<file path="src/rtl/alu_181_pkg.sv">
// Shared types and constants for the multi-cycle 74181-style ALU.
// Holds the sequencing states, common function selects and the slice-count helper.
package alu_181_pkg;

    typedef enum logic [1:0] {
        IDLE = 2'b00,
        RUN  = 2'b01,
        DONE = 2'b10
    } state_t;

    // Arithmetic selects are used with M=0, logic selects with M=1.
    localparam logic [3:0] S_ADD = 4'b1001;
    localparam logic [3:0] S_SUB = 4'b0110;
    localparam logic [3:0] S_XOR = 4'b0110;
    localparam logic [3:0] S_AND = 4'b1011;

    function automatic int slices_of(input int width);
        return width / 4;
    endfunction

endpackage

</file>
<file path="src/rtl/alu_181_slice.sv">
// Combinational 4-bit 74181 slice, active-high data, active-low carry in/out (Cn, Cn+4).
// Also reports the true carry into bit 3 so the top can derive signed overflow.
module alu_181_slice
(
    input  logic [3:0] s,
    input  logic       m,
    input  logic       cn,
    input  logic [3:0] a,
    input  logic [3:0] b,
    output logic [3:0] f,
    output logic       cn4,
    output logic       c3
);

    logic [3:0] t1;
    logic [3:0] t2;
    logic [4:0] sum;
    logic [3:0] low_sum;

    // Arithmetic result is t1 plus t2 plus carry; logic result is the XNOR of the two terms.
    always_comb begin
        t1      = a | (b & {4{s[0]}}) | (~b & {4{s[1]}});
        t2      = (a & ~b & {4{s[2]}}) | (a & b & {4{s[3]}});
        sum     = {1'b0, t1} + {1'b0, t2} + {4'b0000, ~cn};
        low_sum = {1'b0, t1[2:0]} + {1'b0, t2[2:0]} + {3'b000, ~cn};
        f       = sum[3:0];
        cn4     = ~sum[4];
        c3      = low_sum[3];
        if (m) begin
            f   = ~(t1 ^ t2);
            cn4 = 1'b1;
            c3  = 1'b0;
        end
    end

endmodule

</file>
<file path="src/rtl/alu_181_wide.sv">
// WIDTH-bit 74181 ALU evaluating one 4-bit slice per clock, LSB nibble first, with valid/ready handshakes.
// Define ALU_181_FLAGS_EN to build the zero and signed-overflow flags; otherwise they read 0.
module alu_181_wide
    import alu_181_pkg::*;
#(
    parameter int WIDTH = 16
)
(
    input  logic             clk_i,
    input  logic             rst_n_i,
    input  logic             valid_i,
    output logic             ready_o,
    input  logic [3:0]       S_selection_i,
    input  logic             mode_control_i,
    input  logic             carry_in_i,
    input  logic [WIDTH-1:0] A_i,
    input  logic [WIDTH-1:0] B_i,
    output logic             valid_o,
    input  logic             ready_i,
    output logic [WIDTH-1:0] F_o,
    output logic             carry_out_o,
    output logic             A_eq_B_o,
    output logic             zero_o,
    output logic             overflow_o
);

    localparam int SLICES = slices_of(WIDTH);
    localparam int IDX_W  = (SLICES > 1) ? $clog2(SLICES) : 1;
    localparam logic [IDX_W-1:0] LAST_IDX = IDX_W'(SLICES - 1);

    generate
        if ((WIDTH % 4) != 0 || WIDTH < 4) begin : g_width_check
            $error("alu_181_wide: WIDTH must be a positive multiple of 4");
        end
    endgenerate

    state_t           state_q;
    state_t           state_d;
    logic [IDX_W-1:0] idx_q;
    logic [3:0]       s_q;
    logic             m_q;
    logic             carry_q;
    logic [WIDTH-1:0] a_q;
    logic [WIDTH-1:0] b_q;
    logic [WIDTH-1:0] f_q;
    logic [WIDTH-1:0] f_next;
    logic             cout_q;
    logic             a_eq_b_q;

    logic [3:0]       a_nib;
    logic [3:0]       b_nib;
    logic [3:0]       slice_f;
    logic             slice_cn;
    logic             slice_cn4;
    logic             slice_c3;
    logic             slice_cout;
    logic             capture;
    logic             last_slice;

    assign capture    = (state_q == IDLE) && valid_i;
    assign last_slice = (state_q == RUN) && (idx_q == LAST_IDX);

    always_ff @(posedge clk_i) begin
        if (!rst_n_i) begin
            state_q <= IDLE;
        end else begin
            state_q <= state_d;
        end
    end

    always_comb begin
        state_d = state_q;
        case (state_q)
            IDLE:    if (valid_i) state_d = RUN;
            RUN:     if (idx_q == LAST_IDX) state_d = DONE;
            DONE:    if (ready_i) state_d = IDLE;
            default: state_d = IDLE;
        endcase
    end

    // Carries are meaningless in logic mode, so Cn and the carry out are held at 0 there.
    always_comb begin
        a_nib      = a_q[{idx_q, 2'b00} +: 4];
        b_nib      = b_q[{idx_q, 2'b00} +: 4];
        f_next     = f_q;
        f_next[{idx_q, 2'b00} +: 4] = slice_f;
        slice_cn   = m_q ? 1'b0 : ~carry_q;
        slice_cout = m_q ? 1'b0 : ~slice_cn4;
    end

    alu_181_slice u_slice (
        .s   (s_q),
        .m   (m_q),
        .cn  (slice_cn),
        .a   (a_nib),
        .b   (b_nib),
        .f   (slice_f),
        .cn4 (slice_cn4),
        .c3  (slice_c3)
    );

    always_ff @(posedge clk_i) begin
        if (!rst_n_i) begin
            idx_q    <= '0;
            s_q      <= '0;
            m_q      <= 1'b0;
            carry_q  <= 1'b0;
            a_q      <= '0;
            b_q      <= '0;
            f_q      <= '0;
            cout_q   <= 1'b0;
            a_eq_b_q <= 1'b0;
        end else if (capture) begin
            idx_q   <= '0;
            s_q     <= S_selection_i;
            m_q     <= mode_control_i;
            carry_q <= carry_in_i;
            a_q     <= A_i;
            b_q     <= B_i;
        end else if (state_q == RUN) begin
            f_q     <= f_next;
            carry_q <= slice_cout;
            idx_q   <= idx_q + 1'b1;
            if (last_slice) begin
                cout_q   <= slice_cout;
                a_eq_b_q <= &f_next;
            end
        end
    end

`ifdef ALU_181_FLAGS_EN
    logic zero_q;
    logic ovf_q;

    // Overflow compares the carry into the MSB with the carry out of it.
    always_ff @(posedge clk_i) begin
        if (!rst_n_i) begin
            zero_q <= 1'b0;
            ovf_q  <= 1'b0;
        end else if (last_slice) begin
            zero_q <= (f_next == '0);
            ovf_q  <= m_q ? 1'b0 : (slice_c3 ^ slice_cout);
        end
    end

    assign zero_o     = zero_q;
    assign overflow_o = ovf_q;
`else
    logic unused_c3;
    assign unused_c3  = slice_c3;
    assign zero_o     = 1'b0;
    assign overflow_o = 1'b0;
`endif

    assign ready_o     = (state_q == IDLE);
    assign valid_o     = (state_q == DONE);
    assign F_o         = f_q;
    assign carry_out_o = cout_q;
    assign A_eq_B_o    = a_eq_b_q;

endmodule

</file>
<file path="config.mk">
export PLATFORM = ihp-sg13g2
export DESIGN_NAME = alu_181_wide
export DESIGN_NICKNAME = d
export VERILOG_FILES = /design/src/rtl/alu_181_pkg.sv /design/src/rtl/alu_181_slice.sv /design/src/rtl/alu_181_wide.sv
export SDC_FILE = /design/constraint.sdc
export NUM_CORES = 1
export LEC_CHECK = 0
export ABC_AREA = 1
export BUFFER_PORTS_ARGS = -buffer_cell sg13g2_buf_2
export CORE_UTILIZATION = 36
export DETAILED_ROUTE_END_ITERATION = 8
export PLACE_DENSITY = 0.56
export SLEW_MARGIN = 10
export SYNTH_ARGS = -nofsm -noshare
export SYNTH_HDL_FRONTEND = slang
export SYNTH_SLANG_ARGS = --single-unit
</file>
<file path="constraint.sdc">
create_clock -name clk_i -period 2.24 [get_ports clk_i]
set_input_delay 0.448 -clock clk_i [delete_from_list [all_inputs] [get_ports clk_i]]
set_output_delay 0.448 -clock clk_i [all_outputs]
set_load 0.05 [all_outputs]
</file>
<file path="ihp-sg13g2_excerpts/config.mk">
# From ihp-sg13g2/config.mk (excerpt)
# A value set with ?= is a default, which the design's own settings replace.
export DONT_USE_CELLS += \
sg13g2_lgcp_1 \
sg13g2_sighold \
sg13g2_slgcp_1 \
sg13g2_dfrbp_2
export MIN_ROUTING_LAYER    ?= Metal2
export MAX_ROUTING_LAYER    ?= Metal5
</file>
<file path="ihp-sg13g2_excerpts/tech.lef">
# From ihp-sg13g2/lef/sg13g2_tech.lef (excerpt)
LAYER Metal1
  TYPE ROUTING ;
  DIRECTION HORIZONTAL ;
  PITCH 0.42 ;
  WIDTH 0.16 ;
END Metal1
LAYER Metal2
  TYPE ROUTING ;
  DIRECTION VERTICAL ;
  PITCH 0.48 ;
  WIDTH 0.20 ;
END Metal2
LAYER Metal3
  TYPE ROUTING ;
  DIRECTION HORIZONTAL ;
  PITCH 0.42 ;
  WIDTH 0.20 ;
END Metal3
LAYER Metal4
  TYPE ROUTING ;
  DIRECTION VERTICAL ;
  PITCH 0.48 ;
  WIDTH 0.20 ;
END Metal4
LAYER Metal5
  TYPE ROUTING ;
  DIRECTION HORIZONTAL ;
  PITCH 0.42 ;
  WIDTH 0.20 ;
END Metal5
# From ihp-sg13g2/lef/sg13g2_stdcell.lef (excerpt)
SITE CoreSite
  CLASS CORE ;
  SIZE 0.48 BY 3.78 ;
END CoreSite
</file>
<file path="ihp-sg13g2_excerpts/setRC.tcl">
# From ihp-sg13g2/setRC.tcl (excerpt)
# Resistance in kohm and capacitance in pF, per um of wire. Final timing uses extracted values instead.
set_layer_rc -layer Metal2 -resistance 2.53519E-03 -capacitance 1.69121E-04
set_layer_rc -layer Metal3 -resistance 1.54329E-03 -capacitance 1.82832E-04
set_layer_rc -layer Metal4 -resistance 6.31424E-04 -capacitance 1.66454E-04
set_layer_rc -layer Metal5 -resistance 6.84051E-04 -capacitance 8.57431E-05
set_wire_rc -signal -resistance 2.07259E-03 -capacitance 1.73072E-04
set_wire_rc -clock -resistance 2.48603E-03 -capacitance 1.44812E-04
</file>
<file path="ihp-sg13g2_excerpts/cells.lib">
/* Excerpt of the cell library that the flow read, with its values unchanged. It holds, for a
   selection of cell families, the type with the most instances after synthesis of the first run. It
   also covers part of the worst setup path after synthesis of the first run. Delay tables are given
   for some arcs of that path, cut to the rows and columns near its slews and loads. Of an arc's
   conditions, only those that set its delay on the path are kept. Further tables are examples, with
   their first few index points only. Everything else is left out. */
/* ihp-sg13g2/lib/sg13g2_stdcell_typ_1p20V_25C.lib */
library (sg13g2_stdcell_typ_1p20V_25C) {
  delay_model : table_lookup;
  capacitive_load_unit (1,pf);
  leakage_power_unit : "1pW";
  time_unit : "1ns";
  voltage_unit : "1V";
  nom_temperature : 25;
  nom_voltage : 1.2;
  operating_conditions (sg13g2_stdcell_typ_1p20V_25C) {
    process : 1;
    temperature : 25;
    voltage : 1.2;
  }
  lu_table_template (TIMING_DELAY_7x7ds1) {
    variable_1 : input_net_transition;
    variable_2 : total_output_net_capacitance;
  }
  power_lut_template (passive_POWER_7x1ds1) {
    variable_1 : input_transition_time;
  }
  cell (sg13g2_a21oi_1) {
    area : 9.072;
    cell_leakage_power : 114.477;
    pin (Y) {
      direction : "output";
      function : "!((A1*A2)+B1)";
      timing () {
        related_pin : "A1";
        timing_sense : negative_unate;
        timing_type : combinational;
        cell_rise (TIMING_DELAY_7x7ds1) {
          index_1 ("0.0186, 0.0966");
          index_2 ("0.001, 0.0234, 0.039");
          values ( \
            "0.0469102, 0.178703, 0.268736", \
            "0.0726478, 0.211162, 0.301619" \
          );
        }
      }
    }
    pin (A1) {
      direction : "input";
      capacitance : 0.00301392;
      rise_capacitance : 0.00298592;
      fall_capacitance : 0.00304192;
    }
    pin (A2) {
      direction : "input";
      capacitance : 0.00304949;
      rise_capacitance : 0.00309582;
      fall_capacitance : 0.00300316;
    }
    pin (B1) {
      direction : "input";
      capacitance : 0.00287829;
      rise_capacitance : 0.0029488;
      fall_capacitance : 0.00280779;
    }
  }
  cell (sg13g2_dfrbpq_1) {
    area : 48.9888;
    cell_leakage_power : 510.516;
    pin (Q) {
      direction : "output";
      function : "IQ";
      timing () {
        related_pin : "CLK";
        timing_sense : non_unate;
        timing_type : rising_edge;
        cell_rise (TIMING_DELAY_7x7ds1) {
          index_1 ("0.0186, 0.0966");
          index_2 ("0.0234, 0.039");
          values ( \
            "0.221556, 0.264872", \
            "0.259702, 0.303134" \
          );
        }
      }
    }
    pin (CLK) {
      direction : "input";
      capacitance : 0.00276968;
      rise_capacitance : 0.00296935;
      fall_capacitance : 0.00253673;
      internal_power () {
        rise_power (passive_POWER_7x1ds1) {
          index_1 ("0.0186, 0.0966");
          values ( \
            "0.0110468, 0.0106605" \
          );
        }
      }
    }
    pin (D) {
      direction : "input";
      capacitance : 0.00141962;
      rise_capacitance : 0.00140953;
      fall_capacitance : 0.00142972;
    }
    pin (RESET_B) {
      direction : "input";
      capacitance : 0.00508666;
      rise_capacitance : 0.00509659;
      fall_capacitance : 0.00507838;
    }
    ff (IQ,IQN) {
      clear : "RESET_B'";
      clocked_on : "CLK";
      next_state : "D";
    }
  }
  cell (sg13g2_inv_1) {
    area : 5.4432;
    cell_leakage_power : 63.0032;
    pin (Y) {
      direction : "output";
      function : "!(A)";
    }
    pin (A) {
      direction : "input";
      capacitance : 0.00286745;
      rise_capacitance : 0.0029192;
      fall_capacitance : 0.00281571;
    }
  }
  cell (sg13g2_nand2_1) {
    area : 7.2576;
    pin (Y) {
      direction : "output";
      function : "!(A*B)";
      timing () {
        related_pin : "A";
        timing_sense : negative_unate;
        timing_type : combinational;
        cell_rise (TIMING_DELAY_7x7ds1) {
          index_1 ("0.0186, 0.0966");
          index_2 ("0.001, 0.0234, 0.039");
          values ( \
            "0.022718, 0.0868603, 0.130096", \
            "0.0437056, 0.129513, 0.174291" \
          );
        }
      }
    }
    pin (A) {
      direction : "input";
      capacitance : 0.00288593;
      rise_capacitance : 0.00292764;
      fall_capacitance : 0.00284422;
    }
    pin (B) {
      direction : "input";
      capacitance : 0.00297812;
      rise_capacitance : 0.00309603;
      fall_capacitance : 0.0028602;
    }
  }
  cell (sg13g2_nor2b_2) {
    area : 12.7008;
    pin (Y) {
      direction : "output";
      function : "!(A+!B_N)";
      timing () {
        related_pin : "B_N";
        timing_sense : positive_unate;
        timing_type : combinational;
        cell_rise (TIMING_DELAY_7x7ds1) {
          index_1 ("0.0186, 0.0966");
          index_2 ("0.001, 0.0468");
          values ( \
            "0.0785573, 0.213982", \
            "0.116584, 0.252127" \
          );
        }
      }
    }
    pin (A) {
      direction : "input";
      capacitance : 0.00567165;
      rise_capacitance : 0.00582798;
      fall_capacitance : 0.00551533;
    }
    pin (B_N) {
      direction : "input";
      capacitance : 0.00268047;
      rise_capacitance : 0.00272502;
      fall_capacitance : 0.00263592;
    }
  }
  cell (sg13g2_o21ai_1) {
    area : 9.072;
    cell_leakage_power : 126.64;
    pin (Y) {
      direction : "output";
      function : "!((A1+A2)*B1)";
      timing () {
        related_pin : "A2";
        timing_sense : negative_unate;
        timing_type : combinational;
        cell_rise (TIMING_DELAY_7x7ds1) {
          index_1 ("0.0186, 0.0966");
          index_2 ("0.001, 0.0234");
          values ( \
            "0.0584838, 0.216364", \
            "0.0878974, 0.251992" \
          );
        }
      }
    }
    pin (A1) {
      direction : "input";
      capacitance : 0.00337155;
      rise_capacitance : 0.00346418;
      fall_capacitance : 0.00327892;
    }
    pin (A2) {
      direction : "input";
      capacitance : 0.0033406;
      rise_capacitance : 0.00352754;
      fall_capacitance : 0.00315366;
    }
    pin (B1) {
      direction : "input";
      capacitance : 0.00320963;
      rise_capacitance : 0.00329962;
      fall_capacitance : 0.00311964;
    }
  }
  cell (sg13g2_xor2_1) {
    area : 14.5152;
    pin (X) {
      direction : "output";
      function : "(A^B)";
      timing () {
        related_pin : "B";
        timing_sense : positive_unate;
        timing_type : combinational;
        when : "!A";
        cell_fall (TIMING_DELAY_7x7ds1) {
          index_1 ("0.0186, 0.0966");
          index_2 ("0.001, 0.0234, 0.039");
          values ( \
            "0.0809645, 0.141876, 0.177067", \
            "0.112178, 0.174534, 0.210026" \
          );
        }
      }
    }
    pin (A) {
      direction : "input";
      capacitance : 0.00574527;
      rise_capacitance : 0.00581365;
      fall_capacitance : 0.00567688;
    }
    pin (B) {
      direction : "input";
      capacitance : 0.00513561;
      rise_capacitance : 0.00521677;
      fall_capacitance : 0.00505445;
    }
  }
}
</file>
# The excerpt's cells in the synthesized netlist of the first run
# synth_cell_usage
lib_cell	n	area_um2
a21oi_1	68	616.9
o21ai_1	61	553.4
dfrbpq_1	60	2939.3
inv_1	54	293.9
nand2_1	48	348.4
nor2b_2	2	25.4
xor2_1	1	14.5
other types (25)	125	1226.3
total	419	6018.1

# Cell delays on the worst setup path before layout of the first run
# Ideal clock, no wire load.
# synth_launch
path_kind	register -> register
launch_clk_at_ns	0.0000
# synth_arcs
lib_cell	pins	edge_in_out	input_slew_ns	fanout	output_load_pF	arc_delay_ns
dfrbpq_1	CLK to Q	rise to rise	0.0000	7	0.0320	0.2363
inv_2	A to Y	rise to fall	0.1375	3	0.0138	0.0657
nand2_2	A to Y	fall to rise	0.0468	7	0.0249	0.0662
nor2_2	B to Y	rise to fall	0.0647	1	0.0055	0.0389
nor2_2	B to Y	fall to rise	0.0247	2	0.0086	0.0562
nand2_2	A to Y	rise to fall	0.0563	3	0.0085	0.0561
nand2_1	A to Y	fall to rise	0.0442	2	0.0052	0.0430
nand3_1	A to Y	rise to fall	0.0410	3	0.0116	0.1175
a21oi_2	A1 to Y	fall to rise	0.1204	2	0.0087	0.0961
nand2_2	A to Y	rise to fall	0.0645	2	0.0101	0.0625
xor2_1	B to X	fall to fall	0.0499	3	0.0092	0.1161
o21ai_1	A2 to Y	fall to rise	0.0773	2	0.0058	0.1157
nand3_1	A to Y	rise to fall	0.1008	1	0.0028	0.0825
nor2_1	B to Y	fall to rise	0.0627	1	0.0027	0.0591
nor2b_2	B_N to Y	rise to rise	0.0500	1	0.0029	0.0995
nand3_1	A to Y	rise to fall	0.0358	1	0.0030	0.0622
a21oi_1	A1 to Y	fall to rise	0.0534	1	0.0014	0.0608
# synth_path_end
t_arrival_ns	1.4345
required_time_ns	2.1148
slack_ns	0.6803

==> results of run 1 <==
registers in the layout (all words and copies together), names as in the netlist:
| register | flops |
|---|---|
| A_eq_B_o | 1 |
| s_q | 4 |
| carry_out_o | 1 |
| F_o | 16 |
| carry_q | 1 |
| a_q | 16 |
| m_q | 1 |
| idx_q | 2 |
| b_q | 16 |
| state_q | 2 |
final timing paths:
path,from,to,cells past startpoint
hold / removal,b_q[14]$_SDFFE_PN0P_,b_q[14]$_SDFFE_PN0P_,2
setup reg to reg,idx_q[0]$_SDFFE_PP0P_,A_eq_B_o$_SDFFE_PN0P_,15
hold reg to reg,b_q[14]$_SDFFE_PN0P_,b_q[14]$_SDFFE_PN0P_,2
setup / recovery,idx_q[0]$_SDFFE_PP0P_,A_eq_B_o$_SDFFE_PN0P_,15
cells in the mapped netlist, drive strengths merged (4+ instances only):
master | instances | area [µm²]
nor2 | 23 | 200
buf | 23 | 230
nor2b | 7 | 70.8
dfrbpq | 60 | 2940
a21oi | 70 | 646
and2 | 4 | 36.3
nand2 | 61 | 490
a22oi | 6 | 65.1
inv | 58 | 334
nand2b | 11 | 105
o21ai | 61 | 553
nand3 | 23 | 209
cells by family (layout without fill, tap and decap cells):
family	Yosys count	in the layout	share of synthesized area
buffers and inverters	81	171	0.0938
DFF	60	60	0.488
AOI/OAI and AO/OA	140	140	0.217
xor gates and xnor gates	3	3	0.00724
and+or+nand+nor	133	133	0.191
other	2	62	0.00241
through the flow:
step | setup WS (ps) | cells | total power [W]
after floorplan | 680 | 479 | 0.00186
after global placement | 314 | 548 | 0.00197
after detailed placement | 294 | 548 | 0.00198
after CTS | 280 | 569 | 0.00284
after global routing | 43.7 | 569 | 0.00294
final | 270 | 569 | 0.00282
power groups by stage:
stage          clock (W)  sequential, W  combinational (W)
6_report        0.000855        0.00159           0.000378
3_3_place_gp           0        0.00160           0.000373
4_1_cts         0.000871        0.00159           0.000379
2_1_floorplan          0        0.00163           0.000238
3_5_place_dp           0        0.00160           0.000376
5_1_grt         0.000924        0.00159           0.000423
routing by layer:
layer	vias to the layer above	GRT usage
Metal1	1663	-
Metal2	1283	0.151
Metal3	43	0.113
Metal4	0	0.000170
Metal5	-	0
worst max-delay path: cells and delay by family (launching register included):
kind,cells,cell delay [ps]
compound gates,2,260
simple gates,13,1250
flops,1,320
layout make-up:
type                       count  area [µm²]  area share
sequential                    60        2940       0.396
multi-input combinational    276        2500       0.337
timing repair buffer          92         780       0.105
tie                           62         450      0.0607
clock buffer                  17         392      0.0528
inverter                      58         334      0.0450
clock inverter                 4        21.8     0.00294
==> results by stage, run 1 <==
Outcome:
- The flow ran to the end, but the final reports show violations.
- The checks that failed: fanout limit.

Timing:
- The ratio of final minimum period to clock period is 0.880.
- On the final layout, the worst clock skew is 3.79 ps.
- Hold is met by 292 ps.
- After layout, the minimum clock period comes to 1970 ps.
- The transition time at the pin with the least slew margin is ~260 ps.
- The number of setup violations in the final report is 0.
- The maximum clock rate is between 500 and 600 MHz.
- After routing, the total negative slack on setup checks comes to 0 ps.
- Setup repair after global routing left no endpoint under its margin.
- The worst slew margin relative to its limit is 0.897.
- The max-slew violation total from the final report is 0.
- The max-fanout violation count is 1.
- The count of endpoints failing hold in the final timing report is 0.

Layout:
- Compared with the post-synthesis result, the final layout area differs by 23.2%.
- The final non-filler cell area is roughly 0.0074 mm².
- For this run, the share of the core covered by cells in the final layout is 0.462.
- The share of cells above drive strength 1 is 0.193.
- The number of antenna diodes in the final layout is 0.
- The number of fill cells in the layout is 1010.
- The net count of the finished layout is between 600 and 700.
- Leaving out fill and tap cells, the most frequent cell in the layout is a21oi_1.
- In the layout the commonest cells are a21oi_1 (68), buf_2 (62), o21ai_1 (61).

CTS:
- The number of buffers inserted by post-CTS setup repair is 0.
- The tree is rooted in a buf_4.
- The hold buffer count at CTS is 0.
- The number of clock buffers inserted by TritonCTS is 17.
- The total clock sinks is 60.
- After clock tree synthesis, the clock-pin slew on the worst setup and hold paths is roughly 30 ps.
- Clock latency on the worst-skew pair, taken at its later pin, is 330 ps.
- After clock tree synthesis, the repair step resized 0 gates.
- The H-tree generated during clock tree synthesis spans 4 levels.
- TritonCTS built the clock tree.
- The number of buffers on the longest clock path is 2.

Critical path:
- The biggest cell delay along the critical path is 320 ps.
- The endpoint required time on the critical path is 2440 ps.
- The worst register-to-register path has a setup slack of 270 ps.
- The most numerous cell type found on the critical path is nand3_1.
- The signal on the critical path passes through nor2_2 -> a22oi_1 -> nand2_2 -> nand2_1 -> nand3_1 -> nor2b_1 -> nor2b_2 -> nand3_1 -> nand3_1 -> nand2_2 -> nor2_2 -> nand2_1 -> nor2b_2 -> nand3_1 -> a21oi_1.
- In this run the worst path has a maximum fanout of 8.
- On the critical path, the stage with the largest delay is an instance of dfrbpq_1.
- The kind of start point of the critical path is a flop.
- The setup path with the least slack is of type flop to flop.
- The endpoint class of the critical path is a flop.
- The arrival time of the worst setup path is approximately 2200 ps.

Drt:
- The highest metal layer carrying signal wires in the routed design is Metal4.
- The detailed-route DRC error count is 0.
- The detailed-route vias per instance is 5.25.
- The first detailed-routing pass ran for 4 iterations.
- The remaining antenna violation count after routing is 0.
- The routed layout has about 3000 vias.
- For this block, wires on Metal2 add up to between 6 and 7 mm.
- The wire length reported by the detailed router is between 10 and 15 mm.
- Dividing the detail-routed wire length by the instance count gives between 20 and 25 µm.
- The first-iteration detailed-routing DRC count is ~100.
- The wire length on Metal3 is around 5.9 mm.
- In the detailed route, the total length drawn on Metal4 is roughly 210 µm.

Synthesis:
- The netlist uses 32 different library cells.
- The most frequently used flop master after synthesis is dfrbpq_1.
- For this run, the number of Yosys warnings is 1.
- Of the synthesized area, sequential elements account for 0.488.
- A synthesized cell averages about 14 µm².
- After synthesis the netlist holds a flip-flop and latch count of 60.
- The synthesized instance count is about 420.
- The area of the mapped netlist is 0.00602 mm².

Power:
- Internal power comes to 0.00222 W.
- The share of total power in sequential cells is 0.563.
- The switching share of power is 0.211.
- The switching power is 0.000596 W.
- The leakage power figure is around 570 nW.
- The share of total power dissipated in the clock network is 0.303.
- The portion of total power attributed to combinational logic is 0.134.
- For this design the ratio of total power to cell area is 380 mW/mm².
- Across the VDD grid, the largest voltage drop is 6.69 mV.

Global routing:
- Entering global routing, the biggest net connects 17 pins.
- Across every metal layer, demand over resource in global routing totals 0.0652.
- The number of antenna violations at the first check in global routing is 0.
- The first global-routing pass estimated around 19 mm of wire.
- Global routing finished with a remaining overflow of 0.
- The via count of the first global-routing pass is approximately 3100.

Die:
- The horizontal die dimension is 164 µm.
- The cell row count is 33.
- The core outline area is 0.0160 mm².
- For this configuration, the core starts out at a cell density of 0.375.
- The die outline height is 164 µm.
- The die outline area is roughly 0.027 mm².
- The count of pins on the block boundary is between 60 and 70.
- Across the placement rows, the number of tap cells is 0.

Place:
- Port buffering added 61 buffers.
- The placed wire-length estimate after detailed placement is 9.91 mm.
- The instance area after placement is 0.00700 mm².
- The routability congestion estimate from global placement is 0.500.

Run:
- The tool flagged a number of max-cap violations equal to 0.

Hold path:
- The tightest min-delay check is of the flop to flop type.
Note: power is estimated with default switching activity, not from simulation.
==> inputs of run 2 (changes only) <==
Settings changed: CAP_MARGIN from default to 20, REMOVE_ABC_BUFFERS from default to 1.
==> run 2 against run 1 <==
The flow still finishes with violations (fanout limit). Sequential cell count unchanged. Count of clock-buffer cells in the layout is the same. Wire length decreased by 2.6%. Critical path depth is the same. Clock power decreased by 0.8%. Largest cell class unchanged. Cell area hardly changed. Worst hold slack lost 6.5 ps. Register-to-register slack improved by 30 ps.
==> results by stage, run 2 (same netlist as run 1, synthesis figures left out) <==
Outcome:
- The flow ran to the end, but the final reports show violations.
- The checks that failed: fanout limit.

Global routing:
- The number of antenna violations at the first check in global routing was 0 (unchanged).
- The wire length of the first global-routing pass was 18.8 mm (-2.9%).
- The sum of overflow across all layers after global routing was 0 (unchanged).
- The total global routing track utilization is 0.0636 (-0.00157).
- The via count of the first global-routing pass is 3075 (-1.6%).
- The pin count of the biggest net entering global routing is 17 (unchanged).

Drt:
- The first-iteration detailed-routing DRC count came to 80 (-22%).
- The detailed-router iteration count before antenna repair is 4 (unchanged).
- The detailed-route vias per instance is 5.26 (about the same).
- The average wire length per cell after detail routing is 21.0 µm (-2.5%).
- The routed length on Metal2 is 5.99 mm (-3.0%).
- The wire length on Metal3 is 5.55 mm (-5.1%).
- The detailed-route DRC error count was 0 (unchanged).
- The vias after detailed routing is 2985 (-0.13%).
- The wire length reported by the detailed router was 11.9 mm (-2.6%).
- The remaining antenna violation count after routing is 0 (unchanged).
- The wire length on Metal4 was 335 µm (+62%).

Layout:
- The number of nets in the layout is 608 (-0.16%).
- The layout-stage area growth over the synthesis result came to 23.1% (about the same).
- The area taken by flip-flops and latches is 0.00294 mm² (unchanged).
- The top cell types in the final layout, fill and taps aside, are a21oi_1 (68), buf_2 (62), o21ai_1 (61).
- The area of combinational cells with multiple inputs is 0.00250 mm² (unchanged).
- The number of antenna repair diodes is 0 (unchanged).
- The number of standard cells in the final layout excluding fillers is 568 (-0.18%).
- The most common cell after layout, fill and taps aside is a21oi_1.
- The number of fill cells in the layout is 1013 (+0.30%).
- The share of cells above drive strength 1 came to 0.194 (+0.000340).

CTS:
- The number of buffers inserted by post-CTS setup repair is 0 (unchanged).
- The post-CTS clock slew at the launch and capture registers of the worst setup and hold paths is 30 ps (about the same).
- The number of buffers on the longest clock path was 2 (unchanged).
- The number of clock buffers inserted by TritonCTS is 17 (unchanged).
- The post-cts resize count is 0 (unchanged).
- The number of levels in the clock H-tree is 4 (unchanged).
- The hold buffer count at CTS came to 0 (unchanged).
- The clock latency on the worst-skew pair was 330 ps (about the same).
- The root buffer cell is buf_4.
- The total clock sinks is 60 (unchanged).
- TritonCTS built the clock tree.

Timing:
- The count of endpoints failing hold in the final timing report is 0 (unchanged).
- The worst slew margin relative to its limit is 0.880 (-0.0170).
- The transition time at the pin with the least slew margin came to 300 ps (+42.5 ps).
- The max-slew violation total from the final report is 0 (unchanged).
- The accumulated negative setup slack is 0 ps (unchanged).
- The clock period minus final worst setup slack was 1940 ps (-25.5 ps).
- The worst-case clock skew is 3.39 ps (-0.392 ps).
- The ratio of final minimum period to clock period is 0.868 (-0.0114).
- The max-fanout violation count is 1 (unchanged).
- The maximum clock rate is 514 MHz (+1.3%).
- The number of setup violations in the final report is 0 (unchanged).
- Setup repair after global routing left no endpoint under its margin.
- The worst-case setup margin in the final layout is 295 ps (+25.5 ps).

Place:
- The placed wire-length estimate after detailed placement is 9.68 mm (-2.3%).
- The pre-CTS worst setup slack is 314 ps (+20.0 ps).
- The total instance count after detailed placement is 547 (-0.18%).
- The count of input and output buffers is 61 (unchanged).
- The routability congestion estimate from global placement came to 0.496 (-0.74%).

Critical path:
- The critical path goes through buf_1 -> a21oi_1 -> o21ai_1 -> nand2_2 -> nand2_1 -> nand3_1 -> nand2_1 -> nand2_1 -> nand2_2 -> nand4_1 -> nand3_1 -> nand2_1 -> nor2_1 -> nand3_1 -> a21oi_1.
- The dominant cell type by count on the critical path is nand2_1.
- The worst setup path is of the flop to flop kind.
- The highest fanout seen on the critical path is 6 (-2).
- The biggest cell delay along the critical path is 310 ps (about the same).
- The endpoint required time on the critical path was 2440 ps (about the same).
- The cell family with the largest share of critical-path delay is simple AND/OR/NAND/NOR gates.
- The kind of start point of the critical path is a flop.
- STA classifies the critical path endpoint as a flop.
- The count of buffering cells on the critical path with inverters included is 1 (+1).
- The highest-delay cell along the critical path is dfrbpq_1.
- The arrival time of the worst setup path is 2150 ps (-20 ps).

Die:
- The count of pins on the block boundary is 64 (unchanged).
- The horizontal die dimension is 164 µm (unchanged).
- The die outline area is 0.0270 mm² (unchanged).
- The die outline height is 164 µm (unchanged).
- The core outline area is 0.0160 mm² (unchanged).
- The cell row count was 33 (unchanged).
- The tap cell count is 0 (unchanged).
- The effective utilization at floorplan is 0.375 (unchanged).

Power:
- The total power per unit cell area came to 379 mW/mm² (-0.26%).
- The switching share of power is 0.209 (-0.00269).
- The total power is 0.00281 W (-0.36%).
- The internal portion of total power is 0.00222 W (about the same).
- The proportion of power drawn by the clock network came to 0.302 (about the same).
- The leakage power figure is 569 nW (+0.47%).
- The portion of total power attributed to combinational logic was 0.134 (about the same).
- The switching power was 0.000586 W (-1.6%).
- The peak supply drop is 2.95 mV (-56%).
- The share of total power in sequential cells is 0.564 (about the same).

Hold path:
- The worst min-delay path category is flop to flop.

Run:
- The number of maximum-capacitance violations is 0 (unchanged).
[run 2: changes by cell type in the layout (fill, tap and decap cells not counted)]
cell,delta
buf_1,-1
[run 2: worst min-delay path: stages (launching register included)]
cell and delay [ps]:
dfrbpq_1 170, inv_1 30, a21oi_1 50
[run 2: metrics by stage]
stage	cell area, µm²	utilization	hold slack (ps)
floorplan	6220	-	265
global placement	7000	0.436	278
detailed placement	7000	0.436	279
CTS	7410	0.462	288
global route	7410	0.462	292
finish	7410	0.462	285
[run 2: power by group through the flow]
stage               clock network, W  registers [W]  logic, W
floorplan                          0        0.00163  0.000217
global placement                   0        0.00160  0.000372
detailed placement                 0        0.00160  0.000376
CTS                         0.000872        0.00159  0.000377
global route                0.000922        0.00159  0.000422
finish                      0.000848        0.00158  0.000376
[run 2: final cells by class]
type / instances / share of cell area
clock buffers: 17 / 0.0529
clock inverters: 4 / 0.00294
inverters: 58 / 0.0451
multi-input cells: 276 / 0.337
flip-flops and latches: 60 / 0.397
tie cells: 62 / 0.0607
repair buffers: 91 / 0.104
[run 2: final timing paths]
kind / depth (start not counted) / to / start / slack [ps]
max: 15 / A_eq_B_o$_SDFFE_PN0P_ / idx_q[0]$_SDFFE_PP0P_ / 300
min reg2reg: 2 / a_q[3]$_SDFFE_PN0P_ / a_q[3]$_SDFFE_PN0P_ / 290
min: 2 / a_q[3]$_SDFFE_PN0P_ / a_q[3]$_SDFFE_PN0P_ / 290
max reg2reg: 15 / A_eq_B_o$_SDFFE_PN0P_ / idx_q[0]$_SDFFE_PP0P_ / 300
[run 2: layer usage]
metal / up-vias / track usage / part of all wire
Metal1: 1657 / - / -
Metal2: 1276 / 0.152 / 0.50
Metal3: 48 / 0.107 / 0.47
Metal4: 4 / 0 / 0.028
Metal5: - / 0 / 0.0031
==> inputs of run 3 (changes only) <==
Settings changed: ABC_AREA 1 to default.
==> run 3 against run 2 <==
The flow still finishes with violations (fanout limit). Sequential power shrank 3%. Critical path depth shrank 6. Worst hold slack gained 38 ps. Sequential cell count is the same. Wire length shrank 8.1%. Combinational power shrank 27%. First-iteration DRC count grew 70%. Count of clock-buffer cells in the layout is the same. Clock skew grew 2.4 ps. Critical path type unchanged. Critical endpoint unchanged.
==> results by stage, run 3 <==
CTS:
- The number of clock buffers inserted by TritonCTS is 17 (unchanged).
- The post-cts resize count is 0 (unchanged).
- Clock tree synthesis selected as its root buffer the cell buf_4.
- The clock tree from TritonCTS is done.
- The number of buffers on the longest clock path was 2 (unchanged).
- The post-CTS clock slew at the launch and capture registers of the worst setup and hold paths was 30 ps (about the same).
- The hold buffer count at CTS is 0 (unchanged).
- The number of levels in the clock H-tree was 4 (unchanged).
- The number of buffers inserted by post-CTS setup repair is 0 (unchanged).
- The clock latency on the worst-skew pair is 340 ps (about the same).
- The total clock sinks is 60 (unchanged).

Global routing:
- The wire length of the first global-routing pass was 17.2 mm (-8.9%).
- The total global routing track utilization is 0.0607 (-0.00295).
- The via count of the first global-routing pass is 2593 (-16%).
- The sum of overflow across all layers after global routing is 0 (unchanged).
- The pin count of the biggest net entering global routing is 17 (unchanged).
- The number of antenna violations at the first check in global routing is 0 (unchanged).

Outcome:
- The final reports fail on fanout limit.
- The run finished, with violations left.

Timing:
- Setup repair after global routing left no endpoint under its margin.
- The accumulated negative setup slack is 0 ps (unchanged).
- The maximum clock rate was 505 MHz (-1.7%).
- The max-fanout violation count came to 1 (unchanged).
- The worst-case clock skew is 5.77 ps (+2.38 ps).
- The transition time at the pin with the least slew margin is 329 ps (+29.3 ps).
- The max-slew violation total from the final report is 0 (unchanged).
- The ratio of final minimum period to clock period is 0.884 (+0.0153).
- The worst slew margin relative to its limit was 0.869 (-0.0117).
- The number of setup violations in the final report was 0 (unchanged).
- The count of endpoints failing hold in the final timing report was 0 (unchanged).
- The clock period minus final worst setup slack is 1980 ps (+34.4 ps).

Drt:
- The detailed-route DRC error count is 0 (unchanged).
- The average wire length per cell after detail routing is 24.3 µm (+16%).
- The detailed-router iteration count before antenna repair is 4 (unchanged).
- The first-iteration detailed-routing DRC count is 136 (+70%).
- The wire length reported by the detailed router is 10.9 mm (-8.1%).
- The detailed-route vias per instance is 5.29 (+0.75%).
- The vias after detailed routing is 2388 (-20%).
- The remaining antenna violation count after routing is 0 (unchanged).

Layout:
- The utilization of the core after routing came to 0.456 (-0.00586).
- The number of nets in the layout is 491 (-19%).
- Relative to the synthesized area, the layout overhead comes to 23.3%.
- The share of cells above drive strength 1 is 0.184 (-0.00963).
- The number of fill cells in the layout was 996 (-1.7%).
- The number of antenna repair diodes is 0 (unchanged).
- The most common cell after layout, fill and taps aside is buf_2.
- Leaving out fill and tap cells, the most frequent cells in the layout are buf_2 (64), dfrbpq_1 (60), tiehi (60).

Synthesis:
- The area of the mapped netlist is 0.00587 mm² (-2.5%).
- The number of synthesis warnings is 1 (unchanged).
- By area the synthesized netlist is led by dfrbpq_1 (50%), mux2_1 (14%), and2_1 (7.3%), mux4_1 (5.8%), a21oi_1 (3.1%).
- The synthesized instance count is 307 (-27%).
- The most used standard cell by instance count after synthesis is dfrbpq_1.
- The count of distinct cell types in the synthesized netlist was 31 (-3.1%).
- For this run, the leading register cell type out of synthesis is dfrbpq_1.
- dfrbpq_1 takes more of the synthesized area than any other cell.
- After synthesis, the most frequently instantiated cells are dfrbpq_1 (60), and2_1 (47), mux2_1 (45).
- The number of storage elements in the synthesis netlist is 60 (unchanged).
- The sequential cell area fraction in the yosys report is 0.501 (+0.0125).
- The average cell area after synthesis is 19.1 µm² (+33%).
- The top-area cell type share of the netlist area was 0.501 (+0.0125).

Critical path:
- The endpoint required time on the critical path is 2460 ps (+20 ps).
- The highest fanout seen on the critical path came to 8 (+2).
- The kind of start point of the critical path is a flop.
- The arrival time of the worst setup path was 2200 ps (+50 ps).
- The kind of critical path is flop to flop.
- The worst reg2reg path depth is 9 (-6).
- The worst setup path is captured at a flop.

Place:
- The count of input and output buffers is 61 (unchanged).
- The routability congestion estimate from global placement is 0.481 (-3.0%).
- The placed wire-length estimate after detailed placement is 8.73 mm (-9.8%).

Power:
- The total power per unit cell area is 371 mW/mm² (-2.1%).
- The total power is 0.00268 W (-4.4%).
- The peak supply drop is 5.94 mV (+100%).
- The leakage power figure is 567 nW (-0.32%).

Die:
- The core outline area came to 0.0159 mm² (-1.1%).
- The die outline height is 163 µm (-0.99%).
- The tap cell count was 0 (unchanged).
- The count of pins on the block boundary is 64 (unchanged).
- The effective utilization at floorplan is 0.370 (-0.00525).
- The die outline area is 0.0265 mm² (-2.0%).
- The cell row count is 33 (unchanged).
- The horizontal die dimension came to 163 µm (-0.99%).

Hold path:
- The count of cells along the worst hold path is 3 (+1).
- The min-delay analysis places its worst path in the category input port to flop.

Run:
- The number of maximum-capacitance violations is 0 (unchanged).
run 3: metal layers:
metal | track usage | vias to the layer above | routed length [µm]
Metal5 | 0 | - | 0
Metal4 | 0.00173 | 0 | 316
Metal3 | 0.0955 | 46 | 4780
Metal2 | 0.152 | 1004 | 5850
Metal1 | - | 1338 | -
run 3: power by group:
part,internal [W],switching (W)
Sequential,0.00152,0.0000285
Clock,0.000543,0.000323
Combinational,0.000141,0.000134
run 3: area by class of cell:
type	instances	area, µm²	share of cell area
Inverter	12	65.3	0.00903
Clock buffer	17	392	0.0542
Sequential cell	60	2940	0.406
Tie cell	62	450	0.0622
Multi-Input combinational cell	216	2670	0.369
Timing Repair Buffer	80	697	0.0963
Clock inverter	4	21.8	0.00301
run 3: final timing paths:
path                         startpoint                 endpoint  slack [ps]
setup / recovery  idx_q[0]$_SDFFE_PP0P_    A_eq_B_o$_SDFFE_PN0P_         260
hold / removal                  ready_i  state_q[1]$_SDFFE_PN0P_         320
setup reg to reg  idx_q[0]$_SDFFE_PP0P_    A_eq_B_o$_SDFFE_PN0P_         260
hold reg to reg    F_o[11]$_SDFFE_PN0P_     F_o[11]$_SDFFE_PN0P_         320
run 3: critical path, stage by stage (launching register included):
cell and delay, ps:
dfrbpq_1 390, buf_2 230, mux4_1 280, inv_1 60, a22oi_1 110, a221oi_1 190, xnor2_1 240, a21oi_1 100
nor4_2 130, a21o_1 130
run 3: cell families (layout without fill, tap and decap cells):
kind of cell	after synthesis	count (layout)	synth area share
AND/OR/NAND/NOR	115	115	0.173
XOR/XNOR	5	5	0.0124
buffers and inverters	29	113	0.0417
multiplexers	55	55	0.201
other	2	62	0.00247
flip-flops	60	60	0.501
AO/OA/AOI/OAI	41	41	0.0680
run 3: stage by stage:
stage                     hold WS (ps)  std cells  worst slack [ps]  instance area [µm²]
after floorplan                    350        350               183                 6120
after global placement             314        430               401                 6820
after detailed placement           318        430               300                 6820
after CTS                          308        451               264                 7230
after global routing               311        451               153                 7230
final                              324        451               261                 7230
